===== src/rtl/kd_cluster_pe_if.sv =====
// Point handshake between a k-d tree PE and its point source.
// pt_valid/pt_ready: a point transfers on any clock edge where both are high; pt_in and pt_assign are held while pt_valid waits.
interface kd_cluster_pe_if #(
    parameter int DIM = 3,
    parameter int DW  = 8
) ();
    logic              pt_valid;
    logic              pt_ready;
    logic              pt_assign;
    logic [DIM*DW-1:0] pt_in;
    logic              go_left;

    modport master (output pt_valid, pt_in, pt_assign, input pt_ready, go_left);
    modport slave  (input pt_valid, pt_in, pt_assign, output pt_ready, go_left);
endinterface


===== src/rtl/kd_cluster_pe.sv =====
// k-d tree cluster PE: routes points on the depth axis, accumulates assigned points,
// divides serially for a new centroid and swaps centers with parent/child under a ttl.
module kd_cluster_pe #(
    parameter int                DIM         = 3,
    parameter int                DW          = 8,
    parameter int                MAX_N       = 1024,
    parameter int                MAX_DEPTH   = 16,
    parameter logic [DIM*DW-1:0] INIT_CENTER = '0,
    localparam int               CW          = $clog2(MAX_N + 1),
    localparam int               AW          = DW + CW,
    localparam int               DPW         = $clog2(MAX_DEPTH + 1)
) (
    input  logic              clk,
    input  logic              rst,
    input  logic              en,
    input  logic [DPW-1:0]    depth,
    input  logic              level_load,
    input  logic              next_level,
    kd_cluster_pe_if.slave    pt,
    input  logic              update_start,
    output logic              busy,
    output logic              done,
    output logic              stable,
    output logic [CW-1:0]     count,
    input  logic              parent_swap,
    input  logic              child_swap,
    input  logic [DIM*DW-1:0] parent_in,
    input  logic [DIM*DW-1:0] child_in,
    output logic [DIM*DW-1:0] parent_out,
    output logic [DIM*DW-1:0] child_out,
    output logic [DIM*DW-1:0] center,
    output logic [DPW-1:0]    child_depth,
    output logic [1:0]        fsm_state
);
    localparam int BW = $clog2(AW + 1);

    typedef enum logic [1:0] {IDLE = 2'd0, DIVIDE = 2'd1, COMMIT = 2'd2} state_t;
    state_t state_q, state_nxt;

    logic [AW-1:0]  sums    [DIM];
    logic [AW-1:0]  sum_nxt [DIM];
    logic [CW-1:0]  rem     [DIM];
    logic [CW:0]    trial   [DIM];
    logic [DIM-1:0] q_bit;
    logic [DIM-1:0] eq;
    logic [CW-1:0]  cnt_nxt;
    logic [BW-1:0]  bit_cnt;
    logic [DPW-1:0] ttl;
    logic [DW-1:0]  pt_axis, ctr_axis;
    logic           accept, take, swap_ok, do_parent, do_child;

    assign pt.pt_ready  = (state_q == IDLE) && en && (count < CW'(MAX_N));
    assign accept       = pt.pt_valid && pt.pt_ready;
    assign take         = accept && pt.pt_assign;
    assign swap_ok      = en && (state_q == IDLE) && (ttl != '0);
    assign do_parent    = swap_ok && parent_swap;
    assign do_child     = swap_ok && child_swap && !parent_swap;
    assign busy         = (state_q == DIVIDE);
    assign child_depth  = depth + DPW'(1);
    assign fsm_state    = state_q;

    // In DIVIDE each sums lane doubles as the dividend shift register; quotient bits enter at the LSB.
    always_comb begin
        cnt_nxt  = count + CW'(take);
        pt_axis  = '0;
        ctr_axis = '0;
        q_bit    = '0;
        eq       = '0;
        for (int d = 0; d < DIM; d++) begin
            sum_nxt[d] = sums[d] + (take ? AW'(pt.pt_in[d*DW +: DW]) : AW'(0));
            trial[d]   = {rem[d], sums[d][AW-1]};
            q_bit[d]   = (trial[d] >= {1'b0, count});
            eq[d]      = (sums[d][DW-1:0] == center[d*DW +: DW]);
            if ((int'(depth) % DIM) == d) begin
                pt_axis  = pt.pt_in[d*DW +: DW];
                ctr_axis = center[d*DW +: DW];
            end
        end
    end

    always_comb begin
        state_nxt = state_q;
        if (en) begin
            case (state_q)
                IDLE:    if (update_start && cnt_nxt != '0) state_nxt = DIVIDE;
                DIVIDE:  if (bit_cnt == BW'(AW - 1)) state_nxt = COMMIT;
                COMMIT:  state_nxt = IDLE;
                default: state_nxt = IDLE;
            endcase
        end
    end

    always_ff @(posedge clk) begin
        if (rst) state_q <= IDLE;
        else     state_q <= state_nxt;
    end

    always_ff @(posedge clk) begin
        if (rst) begin
            center     <= INIT_CENTER;
            count      <= '0;
            ttl        <= '0;
            parent_out <= '0;
            child_out  <= '0;
            pt.go_left <= 1'b0;
            stable     <= 1'b0;
            done       <= 1'b0;
            bit_cnt    <= '0;
            for (int d = 0; d < DIM; d++) begin
                sums[d] <= '0;
                rem[d]  <= '0;
            end
        end else if (en) begin
            done <= 1'b0;
            if (level_load)                  ttl <= depth;
            else if (next_level && ttl != '0) ttl <= ttl - DPW'(1);
            // Compares against the register value, so a same-cycle swap cannot affect routing.
            if (accept) pt.go_left <= (pt_axis < ctr_axis);
            if (do_parent) begin
                parent_out <= center;
                center     <= parent_in;
            end else if (do_child) begin
                child_out <= center;
                center    <= child_in;
            end
            case (state_q)
                IDLE: begin
                    sums    <= sum_nxt;
                    count   <= cnt_nxt;
                    bit_cnt <= '0;
                    for (int d = 0; d < DIM; d++) rem[d] <= '0;
                    if (update_start && cnt_nxt == '0) begin
                        done   <= 1'b1;
                        stable <= 1'b1;
                    end
                end
                DIVIDE: begin
                    bit_cnt <= bit_cnt + BW'(1);
                    for (int d = 0; d < DIM; d++) begin
                        rem[d]  <= q_bit[d] ? CW'(trial[d] - {1'b0, count}) : trial[d][CW-1:0];
                        sums[d] <= {sums[d][AW-2:0], q_bit[d]};
                    end
                end
                COMMIT: begin
                    stable <= &eq;
                    done   <= 1'b1;
                    count  <= '0;
                    for (int d = 0; d < DIM; d++) begin
                        center[d*DW +: DW] <= sums[d][DW-1:0];
                        sums[d]            <= '0;
                    end
                end
                default: ;
            endcase
        end else begin
            done <= 1'b0;
        end
    end
endmodule


===== src/flat_wrapper.sv =====
// flat-port wrapper written by rule: the top's interface ports become plain ports
module kd_cluster_pe_flat 
#(
    parameter int                DIM         = 3,
    parameter int                DW          = 8,
    parameter int                MAX_N       = 1024,
    parameter int                MAX_DEPTH   = 16,
    parameter logic [DIM*DW-1:0] INIT_CENTER = '0,
    localparam int               CW          = $clog2(MAX_N + 1),
    localparam int               AW          = DW + CW,
    localparam int               DPW         = $clog2(MAX_DEPTH + 1)
)
  (clk, rst, en, depth, level_load, next_level, update_start, busy, done, stable, count, parent_swap, child_swap, parent_in, child_in, parent_out, child_out, center, child_depth, fsm_state, pt_pt_valid, pt_pt_in, pt_pt_assign, pt_pt_ready, pt_go_left);
  kd_cluster_pe_if #(.DIM(DIM), .DW(DW)) pt_i ();
  input  logic clk;
  input  logic rst;
  input  logic en;
  input  logic [DPW-1:0] depth;
  input  logic level_load;
  input  logic next_level;
  input  logic update_start;
  output logic busy;
  output logic done;
  output logic stable;
  output logic [CW-1:0] count;
  input  logic parent_swap;
  input  logic child_swap;
  input  logic [DIM*DW-1:0] parent_in;
  input  logic [DIM*DW-1:0] child_in;
  output logic [DIM*DW-1:0] parent_out;
  output logic [DIM*DW-1:0] child_out;
  output logic [DIM*DW-1:0] center;
  output logic [DPW-1:0] child_depth;
  output logic [1:0] fsm_state;
  input wire logic [$bits(pt_i.pt_valid)-1:0] pt_pt_valid;
  input wire logic [$bits(pt_i.pt_in)-1:0] pt_pt_in;
  input wire logic [$bits(pt_i.pt_assign)-1:0] pt_pt_assign;
  output wire logic [$bits(pt_i.pt_ready)-1:0] pt_pt_ready;
  output wire logic [$bits(pt_i.go_left)-1:0] pt_go_left;
  assign pt_i.pt_valid = pt_pt_valid;
  assign pt_i.pt_in = pt_pt_in;
  assign pt_i.pt_assign = pt_pt_assign;
  assign pt_pt_ready = pt_i.pt_ready;
  assign pt_go_left = pt_i.go_left;
  kd_cluster_pe #(.DIM(DIM), .DW(DW), .MAX_N(MAX_N), .MAX_DEPTH(MAX_DEPTH), .INIT_CENTER(INIT_CENTER)) u_core (.clk(clk), .rst(rst), .en(en), .depth(depth), .level_load(level_load), .next_level(next_level), .pt(pt_i), .update_start(update_start), .busy(busy), .done(done), .stable(stable), .count(count), .parent_swap(parent_swap), .child_swap(child_swap), .parent_in(parent_in), .child_in(child_in), .parent_out(parent_out), .child_out(child_out), .center(center), .child_depth(child_depth), .fsm_state(fsm_state));
endmodule

===== config.mk =====
export PLATFORM = asap7
export DESIGN_NAME = kd_cluster_pe_flat
export DESIGN_NICKNAME = d
export VERILOG_FILES = /design/src/rtl/kd_cluster_pe_if.sv /design/src/rtl/kd_cluster_pe.sv /design/src/flat_wrapper.sv
export SDC_FILE = /design/constraint.sdc
export NUM_CORES = 1
export LEC_CHECK = 0
export BUFFER_PORTS_ARGS = -buffer_cell BUFx2_ASAP7_75t_R
export CAP_MARGIN = 20
export CORE_ASPECT_RATIO = 2
export CORE_MARGIN = 1
export CORE_UTILIZATION = 25
export CORNER = BC
export DETAILED_ROUTE_END_ITERATION = 8
export PLACE_DENSITY = 0.49
export REMOVE_ABC_BUFFERS = 1
export SYNTH_ARGS = -nofsm -noshare
export SYNTH_HDL_FRONTEND = slang
export SYNTH_SLANG_ARGS = --single-unit

===== constraint.sdc =====
# times in ps, capacitances in fF
create_clock -name clk -period 500 [get_ports clk]
set_input_delay 100 -clock clk [delete_from_list [all_inputs] [get_ports clk]]
set_output_delay 100 -clock clk [all_outputs]
set_load 1 [all_outputs]

# After elaboration in Yosys (flattened, before gate mapping)
# Memories as Yosys holds them, arrays and structs flattened.
# Cells that the tools add are included.
totals:
  ff_bits: 155
  ram_bits: 33
  output_inout_bits: 95
  elab_cells: 126
  n_memories: 1
classes:
  n_addsub: 10
  div_mod_pow: 1
  order_cmp: 5
  eq_ne: 11
  muxes: 43
  bitwise: 8
  n_reduce_logical: 34
memory_table:
  columns: ["memory", "words", "width", "read_ports", "rd_clocked_by_memory_dff", "wr", "line", "text"]
  rows:
  - ["u_core.rem", 3, 11, 3, 0, 3, "kd_cluster_pe.sv:42", "logic [CW-1:0] rem [DIM];"]
ops:
  columns: ["cell", "count"]
  rows:
  - ["$pmux W57 S3", 1]
  - ["$mux W11", 9]
  - ["$mux W24", 3]
  - ["$mux W8", 9]
  - ["$add A19 B19 Y19", 3]
  - ["$ge A12 B11 Y1", 3]
  - ["$sub A11 B11 Y11", 3]
  - ["$eq A32 B2 Y1 const B", 1]
  - ["$eq A32 B3 Y1 const B", 1]
  - ["$logic_not A32 Y1", 1]
  - ["$mod A6 B3 Y32 const B", 1]
  - ["$eq A8 B8 Y1", 3]
  - ["$pmux W11 S2", 1]
  - ["$reduce_and A2 Y1", 7]
  - ["$mux W1", 12]
  - ["$reduce_and A3 Y1", 4]
  - ["$add A11 B1 Y11", 1]
  - ["$logic_and A1 B1 Y1", 11]
  - ["$logic_not A11 Y1", 1]
  - ["$lt A11 B11 Y1 const B", 1]
  - ["$reduce_bool A11 Y1", 1]
  - ["$add A5 B1 Y5 const B", 2]
  - ["$mux W5", 2]
  - ["$pmux W5 S2", 1]
  - ["other kinds (18)", 30]

# Depth between registers and ports, before layout
# Gate-level depths: netlist of run 1.
logic_depth:
  word_depth: 10
  mapped_depth: 20
  mapped_depth_nobuf: 17

# Worst setup path before layout of run 1
# No wires, ideal clock.
synth_path:
  path_kind: "input port to flip-flop"
  start: "input port en"
  end: "register u_core.sums[15] (netlist name)"
  setup_ps: 13.7
  arrival_ps: 497.3
  t_required_ps: 486.3
  path_slack_ps: -11.0
  cell_stages: 20
  path_cell_list: "BUFx6f > AND3x2 > BUFx6f > BUFx3 > BUFx2 > BUFx2 > AND3x1 > FAx1 > INVx1 > FAx1 > INVx1 > OR2x2 > AO32x1 > AO32x1 > OA211x2 > OR4x1 > AOI22x1 > OR2x2 > XNOR2x2 > OAI22x1"
synth_between:
  elab_chain_cells: 7
  elab_cells_between_ends: 8
synth_rtl:
  columns: ["item", "line", "text"]
  rows:
  - ["from (decl)", "flat_wrapper.sv:17", "input logic en;"]
  - ["$logic_and A1 B1 Y1 (2 in a row)", "kd_cluster_pe.sv:52", "assign pt.pt_ready = (state_q == IDLE) && en && (count < CW'(MAX_N));"]
  - ["$logic_and A1 B1 Y1", "kd_cluster_pe.sv:53", "assign accept = pt.pt_valid && pt.pt_ready;"]
  - ["$logic_and A1 B1 Y1", "kd_cluster_pe.sv:54", "assign take = accept && pt.pt_assign;"]
  - ["$mux W8", "kd_cluster_pe.sv:70", "sum_nxt[d] = sums[d] + (take ? AW'(pt.pt_in[d*DW +: DW]) : AW'(0));"]
  - ["$add A19 B19 Y19", "kd_cluster_pe.sv:70", null]
  - ["$pmux W57 S3", "kd_cluster_pe.sv:126", "case (state_q)"]
  - ["to (signal assigned)", "kd_cluster_pe.sv:128", "sums <= sum_nxt;"]
  - ["to (signal, indexed assignment)", "kd_cluster_pe.sv:141", "sums[d] <= {sums[d][AW-2:0], q_bit[d]};"]
  - ["to (decl)", "kd_cluster_pe.sv:40", "logic [AW-1:0] sums [DIM];"]
# Parallel ways exist; a longest one is shown, timed or not.
# A chain may end at the register's enable or synchronous reset.

# Worst setup path in the final report of run 1
# Ends and elaborated chain as after synthesis.

==> results of run 1 <==
[kinds of logic after synthesis]
kind of cell	after synthesis	synth area share, %
adder cells (fa/ha/maj)	44	3.51
flip-flops	188	27.4
XOR/XNOR	93	7.47
AND/OR/NAND/NOR	444	20.0
buffers and inverters	334	9.38
AO/OA/AOI/OAI	537	32.3
[layout make-up]
cell class	count	area, um2
inverters	205	8.98
clock buffers	26	8.03
repair buffers	213	16.2
well taps	294	8.57
flip-flops and latches	188	54.8
clock inverters	6	0.787
fillers	3700	567
multi-input cells	1118	126
[worst min-delay path by stage]
stage / from / end / slack (ps) / cells after the start
finish: u_core.stable / u_core.stable / 43 / 1
global placement: u_core.sums[35] / u_core.sums[35] / 43 / 1
detailed placement: u_core.stable / u_core.stable / 43 / 1
floorplan: u_core.stable / u_core.stable / 39 / 1
CTS: u_core.stable / u_core.stable / 43 / 1
global route: u_core.stable / u_core.stable / 45 / 1
[placed cells by master, fill, tap and decap left out, drive strengths merged, types with 12 or more instances in the layout]
master	netlist	layout
AND2	81	81
AND3	64	64
AND4	15	15
AO21	150	150
AO22	21	21
AO221	24	24
AO32	38	38
AOI21	21	21
AOI211	36	36
AOI22	12	12
AOI221	17	17
BUF	129	239
DFFHQN	188	188
FA	17	17
INV	205	210
MAJ	27	27
NAND2	135	135
NOR2	34	34
OA21	45	45
OA211	110	110
OAI21	31	31
OAI22	13	13
OR2	14	14
OR3	67	67
OR4	21	21
XNOR2	68	68
XOR2	25	25
[layer usage]
layer | global-route usage (%) | wire length (um) | up-vias
M7 | 0 | 0 | -
M6 | 0 | 0 | 0
M5 | 2.09 | 195 | 2
M4 | 2.42 | 487 | 133
M3 | 17.6 | 3240 | 852
M2 | 15.0 | 2090 | 8790
M1 | - | - | 5952
[registers in the layout, indices dropped and copies added (netlist names)]
name,cells
u_core.fsm_state,2
u_core.sums,57
u_core.stable,1
u_core.rem,33
u_core.ttl,5
u_core.pt.go_left,1
u_core.child_out,24
u_core.done,1
u_core.parent_out,24
u_core.center,24
u_core.count,11
u_core.bit_cnt,5
[per-stage QoR]
| stage | area, um2 | utilization (%) | TNS [ps] |
|---|---|---|---|
| after global routing | 224 | 28.3 | 0 |
| after CTS | 224 | 28.3 | 0 |
| final | 224 | 28.3 | 0 |
| after global placement | 215 | 27.2 | 0 |
| after detailed placement | 215 | 27.2 | 0 |
| after floorplan | 190 | - | -1.52 |
[power breakdown]
group          switching (mW)  total, mW  internal [mW]
registers              0.0586      0.684          0.626
clock network           0.265      0.740          0.474
logic                   0.215      0.440          0.225
total                   0.539       1.86           1.33
==> impl_metrics.py, run 1 <==
metrics = {
    "drt": {
        "via_count": 15700,
        "drc": 0,
        "ant_nets": 0,
        "drt-total-wl_um": 6020,
        "vias_per_cell": 7.67,
        "drtPass1Iterations": 4,
        "drt_iter0_drc": 307,
        "wl_per_cell_um": 2.94,
    },
    "outcome": {
        "status": "completed",
    },
    "global_route": {
        "grt_pass1_wl_um": 8650,
        "grt_start_max_net_pins": 63,
        "grt_pass1_vias": 14300,
        "grt-ovfl-total": 0,
        "track_usage_pct": 7.71,
    },
    "timing": {
        "drv_slew": 0,
        "rsz0062_at_grt": "false",
        "clock_skew_ps": 8.74,
        "finalCritPeriodShare_pct": 84.2,
        "fmax_mhz": 2380,
        "period_minus_slack_ps": 421,
        "setup_viol": 0,
        "hold_slack_ps": 42.8,
        "fin_ws_ps": 79.2,
        "worst_pin_slew_ps": 211,
        "max-slew-margin-rel_pct": 34.0,
        "hold_viol_final": 0,
    },
    "clocking": {
        "htree_levels": 4,
        "cts_resized": 0,
        "clockBufferDepth": 2,
        "cts_tree": "built",
        "clk_latency_ps": 65,
        "cts_buffers": 17,
        "cts_setup_buffers": 0,
        "clock-sinks": 188,
        "cts.clk_slew.worst_paths_ps": 11,
        "cts_root_buf": "BUFx8",
        "ctsHoldBuffers": 0,
    },
    "logic_synthesis": {
        "synth-async-reset-ratio_pct": 0,
        "ys_top_cells_by_count": "INVx1 (205), DFFHQNx1 (188), AO21x1 (150), NAND2x1 (135), BUFx2 (119)",
        "synth-seq-cells": 188,
        "ys.flop_type": "DFFHQNx1",
        "yosys.area.top_type": "DFFHQNx1",
        "netlist_area_um2": 200,
        "postSynthCellCount": 1640,
        "yosysSeqAreaShare_pct": 27.4,
        "ys_types": 46,
        "yosys_warnings": 1,
        "ys_top_cells_by_area": "DFFHQNx1 (27%), AO21x1 (6.6%), OA211x2 (6.4%)",
        "syn_area_per_cell_um2": 0.122,
        "synth_most_common_cell": "INVx1",
        "synth_top_area_share_pct": 27.4,
    },
    "placed_design": {
        "port_buffers": 181,
        "dp_hpwl_um": 4590,
        "gp_congestion": 0.570,
        "dp_slack_ps": 25.5,
        "dp.cells": 2018,
    },
    "layout": {
        "syn_to_final_growth_pct": 11.9,
        "nets": 1847,
        "drive_gt1_share_pct": 36.3,
        "fin_cells": 2050,
        "diodes": 0,
    },
    "pwr": {
        "power_density_mw_per_mm2": 8330,
        "p_leak_nw": 144,
        "p_total_mw": 1.86,
        "ir_drop_mv": 3.63,
    },
    "floorplan": {
        "num_rows": 147,
        "die_y_um": 42.0,
        "die-area_um2": 923,
        "initial_core_util_pct": 25.3,
        "dieWidth_um": 22.0,
        "coreArea_um2": 791,
        "ios": 182,
    },
    "hold_path": {
        "hold_class": "reg -> reg",
    },
    "setup_path": {
        "reg2reg_slack_ps": 86,
        "worstPathArrival_ps": 464,
        "cp_max_fo": 36,
        "cp_slowest_cell": "OA211x2",
        "cp_top_family": "simple AND/OR/NAND/NOR gates",
        "cp-end-kind": "flip-flop",
        "start_kind": "input port",
        "critPathBufInv": 4,
        "rr_worst_depth": 16,
        "crit_end": "u_core.sums[15]",
        "required_ps": 543,
        "crit_chain": "BUFx2, AND3x2, BUFx6f, AND3x1, FAx1, INVx1, FAx1, INVx1, OR2x2, AO32x1, AO32x1, OA211x2, OR4x1, AOI22x1, OR2x2, XNOR2x2, OAI22x1",
        "r2r-end": "u_core.rem[0][11]",
        "r2r_start": "u_core.count[0]",
        "max_stage_delay_ps": 28,
        "critical_path_class": "in -> reg",
        "startpoint": "en",
        "path_depth": 17,
    },
    "job": {
        "cap_violations": 0,
    },
}
(Power assumes the default switching activity.)
==> run 2: changes to the inputs <==
==> constraint.sdc (replaced) <==
# times in ps, capacitances in fF
create_clock -name clk -period 346 [get_ports clk]
set_input_delay 69.2 -clock clk [delete_from_list [all_inputs] [get_ports clk]]
set_output_delay 69.2 -clock clk [all_outputs]
set_load 1 [all_outputs]
==> impl_metrics.py, run 2 (synthesized netlist as in run 1, its figures left out) <==
metrics = {
    "layout": {
        "fillers": 3717,
        "diodes": 0,
        "drive_gt1_share_pct": 41.9,
        "fin_cells": 2194,
        "largest-register": "u_core.sums",
        "syn_to_final_growth_pct": 19.0,
        "nets": 1993,
        "largestRegisters": "u_core.sums (57), u_core.rem (33)",
        "final_common_cell": "INVx1",
        "final_cell_mix": "INVx1 (201), DFFHQNx1 (188), BUFx2 (182)",
        "largest_reg_flops": 57,
    },
    "floorplan": {
        "num_rows": 147,
        "initial_core_util_pct": 25.3,
        "die_y_um": 42.0,
        "die-area_um2": 923,
        "coreArea_um2": 791,
        "ios": 182,
        "dieWidth_um": 22.0,
    },
    "outcome": {
        "violations": "setup timing",
        "status": "finished with violations",
    },
    "hold_path": {
        "holdCritStartpoint": "update_start",
        "whs_path_depth": 4,
        "min_to": "u_core.fsm_state[0]",
        "hold_class": "in -> reg",
    },
    "setup_path": {
        "required_ps": 395,
        "path_depth": 17,
        "rr_worst_depth": 17,
        "cp-end-kind": "flip-flop",
        "startpoint": "u_core.count[10]",
        "worstPathArrival_ps": 439,
        "r2r-end": "u_core.sums[15]",
        "reg2reg_slack_ps": -45,
        "critPathBufInv": 3,
        "r2r_start": "u_core.count[10]",
        "max_stage_delay_ps": 46,
        "cp_slowest_cell": "DFFHQNx1",
        "cp_top_family": "simple AND/OR/NAND/NOR gates",
        "cp_max_fo": 3,
        "critical_path_class": "reg -> reg",
        "crit_chain": "AND3x4, AND2x4, BUFx6f, AND3x4, FAx1, INVx1, FAx1, INVx1, OR2x2, AO32x1, AO32x1, OA211x2, OR4x1, AOI22x1, OR2x2, XNOR2x2, OAI22x1",
        "start_kind": "flip-flop",
    },
    "global_route": {
        "track_usage_pct": 8.05,
        "grt-ovfl-total": 0,
        "grt_pass1_wl_um": 9070,
        "grt_start_max_net_pins": 59,
        "grt_pass1_vias": 15200,
    },
    "clocking": {
        "clock-sinks": 188,
        "cts_tree": "built",
        "cts_root_buf": "BUFx8",
        "cts_buffers": 17,
        "htree_levels": 4,
        "clockBufferDepth": 2,
        "cts.clk_slew.worst_paths_ps": 11,
        "clk_latency_ps": 67,
    },
    "pwr": {
        "p_leak_nw": 163,
        "pwr-share-seq_pct": 36.5,
        "netSwitchingFraction_pct": 29.0,
        "p_int_mw": 1.91,
        "p_sw_uw": 780,
        "ir_drop_mv": 4.64,
        "power_density_mw_per_mm2": 11300,
        "pwr-share-clk_pct": 37.6,
        "power_frac_comb_pct": 25.9,
    },
    "timing": {
        "hold_viol_final": 0,
        "drv_slew": 0,
        "setup_viol": 67,
        "finalCritPeriodShare_pct": 113,
        "period_minus_slack_ps": 391,
        "rsz0062_at_grt": "true",
        "clock_skew_ps": 9.53,
        "fin_ws_ps": -44.7,
        "fmax_mhz": 2560,
        "max-slew-margin-rel_pct": 51.9,
        "worst_pin_slew_ps": 154,
    },
    "drt": {
        "vias_per_cell": 7.51,
        "drt_iter0_drc": 315,
        "via_count": 16500,
        "drt-m2-wl_um": 2200,
        "m4_length_um": 444,
        "wl_per_cell_um": 2.85,
        "drc": 0,
        "route.m3.wl_um": 3420,
        "drtPass1Iterations": 4,
        "ant_nets": 0,
        "drt-total-wl_um": 6250,
    },
    "placed_design": {
        "port_buffers": 181,
        "gp_congestion": 0.578,
        "dp_hpwl_um": 4840,
        "dp.cells": 2135,
        "dp_slack_ps": -79.9,
    },
    "job": {
        "cap_violations": 0,
    },
}
==> run 2: cell types whose count changed in the layout (fill, tap and decap cells not counted), sizes merged <==
cell / previous run / this run
CKINVDC: 1 / 0
BUF: 239 / 384
==> run 2: worst max-delay path by stage <==
stage,to,slack (ps)
floorplan,u_core.sums[30],-155
global placement,u_core.sums[15],-78
detailed placement,u_core.sums[15],-80
CTS,u_core.sums[15],-48
global route,u_core.sums[13],-58
finish,u_core.sums[15],-45
==> run 2: what timing repair did <==
| action | in CTS | in global routing |
|---|---|---|
| endpoints found under the setup margin | 68 | 72 |
| hold buffers | 0 | 0 |
| gates resized for setup | 17 | 13 |
| cloned | 0 | 0 |
| setup buffers | 14 | 16 |
| hold endpoints to repair | 0 | 0 |
| pin swaps | 45 | 33 |
==> run 2: area by class of cell <==
type	count	area, um2	share of cell area, %
tap	294	8.57	3.61
sequential	188	54.8	23.1
multi-input combinational	1118	127	53.5
timing repair buffer	359	30.1	12.7
inverter	205	9.03	3.80
clock buffer	25	7.51	3.16
clock inverter	5	0.437	0.184
==> run 2: routing by layer <==
metal,part of all wire (%),track usage (%),vias to the layer above
M1,-,-,6241
M2,35,15.7,9280
M3,55,18.6,819
M4,7.1,2.27,125
M5,3.0,2.04,2
M6,0,0,0
M7,0,0,-
==> run 2: power groups by stage <==
stage / sequential [mW] / combinational [mW] / clock (mW)
2_1_floorplan: 0.996 / 0.487 / 0
3_3_place_gp: 1.01 / 0.680 / 0
3_5_place_dp: 1.01 / 0.683 / 0
4_1_cts: 0.981 / 0.693 / 1.03
5_1_grt: 0.985 / 0.726 / 1.05
6_report: 0.981 / 0.697 / 1.01
==> run 2: per-stage QoR <==
stage	area, um2	hold WS, ps	TNS (ps)	power, mW	util, %
floorplan	190	38.8	-9035	1.48	-
global placement	226	43.0	-3457	1.69	28.5
detailed placement	226	42.2	-3490	1.69	28.5
CTS	236	28.9	-1608	2.70	29.8
global route	238	31.4	-2402	2.76	30.1
finish	238	33.8	-1591	2.69	30.1
==> run 2: worst register-to-register path: stages, from the launching register on <==
cell	delay, ps
DFFHQNx1	46
AND3x4	26
AND2x4	17
BUFx6f	12
AND3x4	20
FAx1	15
INVx1	15
FAx1	22
INVx1	15
OR2x2	19
AO32x1	22
AO32x1	26
OA211x2	28
OR4x1	28
AOI22x1	15
OR2x2	18
XNOR2x2	25
OAI22x1	10
==> run 3: changes to the inputs <==
--- a/config.mk
+++ b/config.mk
@@ -7,12 +7,13 @@
 export LEC_CHECK = 0
 export BUFFER_PORTS_ARGS = -buffer_cell BUFx2_ASAP7_75t_R
 export CAP_MARGIN = 20
-export CORE_ASPECT_RATIO = 2
-export CORE_MARGIN = 1
+export CELL_PAD_IN_SITES_DETAIL_PLACEMENT = 0
+export CELL_PAD_IN_SITES_GLOBAL_PLACEMENT = 1
+export CORE_MARGIN = 2.5
 export CORE_UTILIZATION = 25
 export CORNER = BC
 export DETAILED_ROUTE_END_ITERATION = 8
-export PLACE_DENSITY = 0.49
+export PLACE_DENSITY = 0.57
 export REMOVE_ABC_BUFFERS = 1
 export SYNTH_ARGS = -nofsm -noshare
 export SYNTH_HDL_FRONTEND = slang
==> impl_metrics.py, run 3 (synthesized netlist as in run 1, its figures left out) <==
metrics = {
    "layout": {
        "diodes": 0,
        "drive_gt1_share_pct": 41.6,
        "final_cell_mix": "INVx1 (202), DFFHQNx1 (188), BUFx2 (183)",
        "largestRegisters": "u_core.sums (57), u_core.rem (33)",
        "final_common_cell": "INVx1",
        "largest-register": "u_core.sums",
        "nets": 1980,
        "fillers": 3656,
        "fin_cells": 2147,
        "syn_to_final_growth_pct": 18.2,
        "largest_reg_flops": 57,
    },
    "setup_path": {
        "reg2reg_slack_ps": -34,
        "required_ps": 399,
        "cp-end-kind": "flip-flop",
        "r2r_start": "u_core.fsm_state[0]",
        "r2r-end": "u_core.sums[30]",
        "cp_max_fo": 4,
        "worstPathArrival_ps": 432,
        "start_kind": "flip-flop",
        "rr_worst_depth": 16,
        "critical_path_class": "reg -> reg",
        "startpoint": "u_core.fsm_state[0]",
    },
    "pwr": {
        "p_leak_nw": 162,
        "ir_drop_mv": 5.23,
        "power_density_mw_per_mm2": 11200,
        "p_total_mw": 2.66,
    },
    "placed_design": {
        "dp.cells": 2092,
        "gp_congestion": 0.565,
        "dp_slack_ps": -74.5,
        "port_buffers": 181,
        "dp_hpwl_um": 4870,
    },
    "floorplan": {
        "die-area_mm2": 0.00111,
        "ios": 182,
        "num_rows": 103,
        "dieWidth_um": 33.3,
        "die_y_um": 33.3,
        "coreArea_um2": 784,
        "initial_core_util_pct": 25.5,
    },
    "clocking": {
        "cts_tree": "built",
        "cts_buffers": 17,
        "clk_latency_ps": 69,
        "cts_root_buf": "BUFx8",
        "clockBufferDepth": 2,
        "clock-sinks": 188,
        "htree_levels": 4,
        "cts.clk_slew.worst_paths_ps": 13,
    },
    "hold_path": {
        "whs_path_depth": 3,
        "min_to": "u_core.ttl[4]",
        "hold_class": "in -> reg",
        "holdCritStartpoint": "depth[4]",
    },
    "global_route": {
        "track_usage_pct": 6.69,
        "grt_pass1_wl_um": 9110,
        "grt_pass1_vias": 14500,
        "grt_start_max_net_pins": 49,
        "grt-ovfl-total": 0,
    },
    "timing": {
        "worst_pin_slew_ps": 178,
        "max-slew-margin-rel_pct": 44.3,
        "rsz0062_at_grt": "true",
        "fmax_mhz": 2630,
        "hold_viol_final": 0,
        "drv_slew": 0,
        "fin_ws_ps": -33.8,
        "finalCritPeriodShare_pct": 110,
        "period_minus_slack_ps": 380,
        "clock_skew_ps": 14.9,
        "setup_viol": 65,
    },
    "drt": {
        "drt-total-wl_um": 6350,
        "drt-m2-wl_um": 2610,
        "m4_length_um": 490,
        "wl_per_cell_um": 2.96,
        "drc": 0,
        "via_count": 16400,
        "drtPass1Iterations": 4,
        "ant_nets": 0,
        "vias_per_cell": 7.65,
        "route.m3.wl_um": 2930,
        "drt_iter0_drc": 363,
    },
    "outcome": {
        "status": "finished with violations",
        "violations": "setup timing",
    },
    "job": {
        "cap_violations": 0,
    },
}
-- run 3: cell count changes in the layout (fill, tap and decap cells not counted), sizes merged --
cell / before / now
CKINVDC: 0 / 2
BUF: 384 / 371
-- run 3: routing by layer --
metal / up-vias / GRT usage (%) / share of wire, %
M4: 178 / 2.36 / 7.7
M7: - / 0 / 0
M2: 9219 / 15.2 / 41
M5: 2 / 2.29 / 5.1
M3: 810 / 12.8 / 46
M1: 6216 / - / -
M6: 0 / 0 / 0
-- run 3: power by group --
part	total (mW)	switching, mW	internal [mW]
Clock	0.979	0.387	0.592
Sequential	0.979	0.0749	0.904
Combinational	0.698	0.334	0.363
Total	2.66	0.797	1.86
-- run 3: critical path, stage by stage, from the launching register on --
cell,delay (ps)
DFFHQNx1,44
AND3x4,25
AND2x4,16
AND3x4,21
FAx1,16
INVx1,16
BUFx3,18
AO21x1,18
AND5x1,30
OR5x1,17
OR3x1,16
OA21x2,21
NOR3x2,13
BUFx6f,16
OR5x1,36
AO21x1,17
OA211x2,25
-- run 3: through the flow --
step	area, um2	TNS (ps)	hold WS [ps]	utilization [%]
global route	236	-2134	28.9	30.1
CTS	235	-1180	28.4	30.0
finish	236	-1318	32.9	30.1
floorplan	190	-9035	38.8	-
global placement	224	-3000	40.9	28.6
detailed placement	224	-3090	41.6	28.6
-- run 3: final cells by class --
class	count	area, um2	area share (%)
multi-input cells	1118	128	54.0
repair buffers	346	29.2	12.4
well taps	258	7.52	3.18
flip-flops and latches	188	54.8	23.2
clock inverters	7	1.17	0.494
inverters	205	9.01	3.81
clock buffers	25	6.94	2.94
-- run 3: how the worst max path moves through the flow --
stage / to / depth (start not counted)
after floorplan: u_core.sums[30] / 14
after global routing: u_core.rem[0][14] / 17
after CTS: u_core.sums[30] / 16
final: u_core.sums[30] / 16
after global placement: u_core.sums[32] / 17
after detailed placement: u_core.sums[32] / 17
-- run 3: what timing repair did --
action | in CTS | in global routing
gates resized for setup | 38 | 7
gates cloned | 0 | 0
setup endpoints to repair | 66 | 68
setup buffers | 16 | 8
pin swaps | 63 | 27
hold buffers | 0 | 0
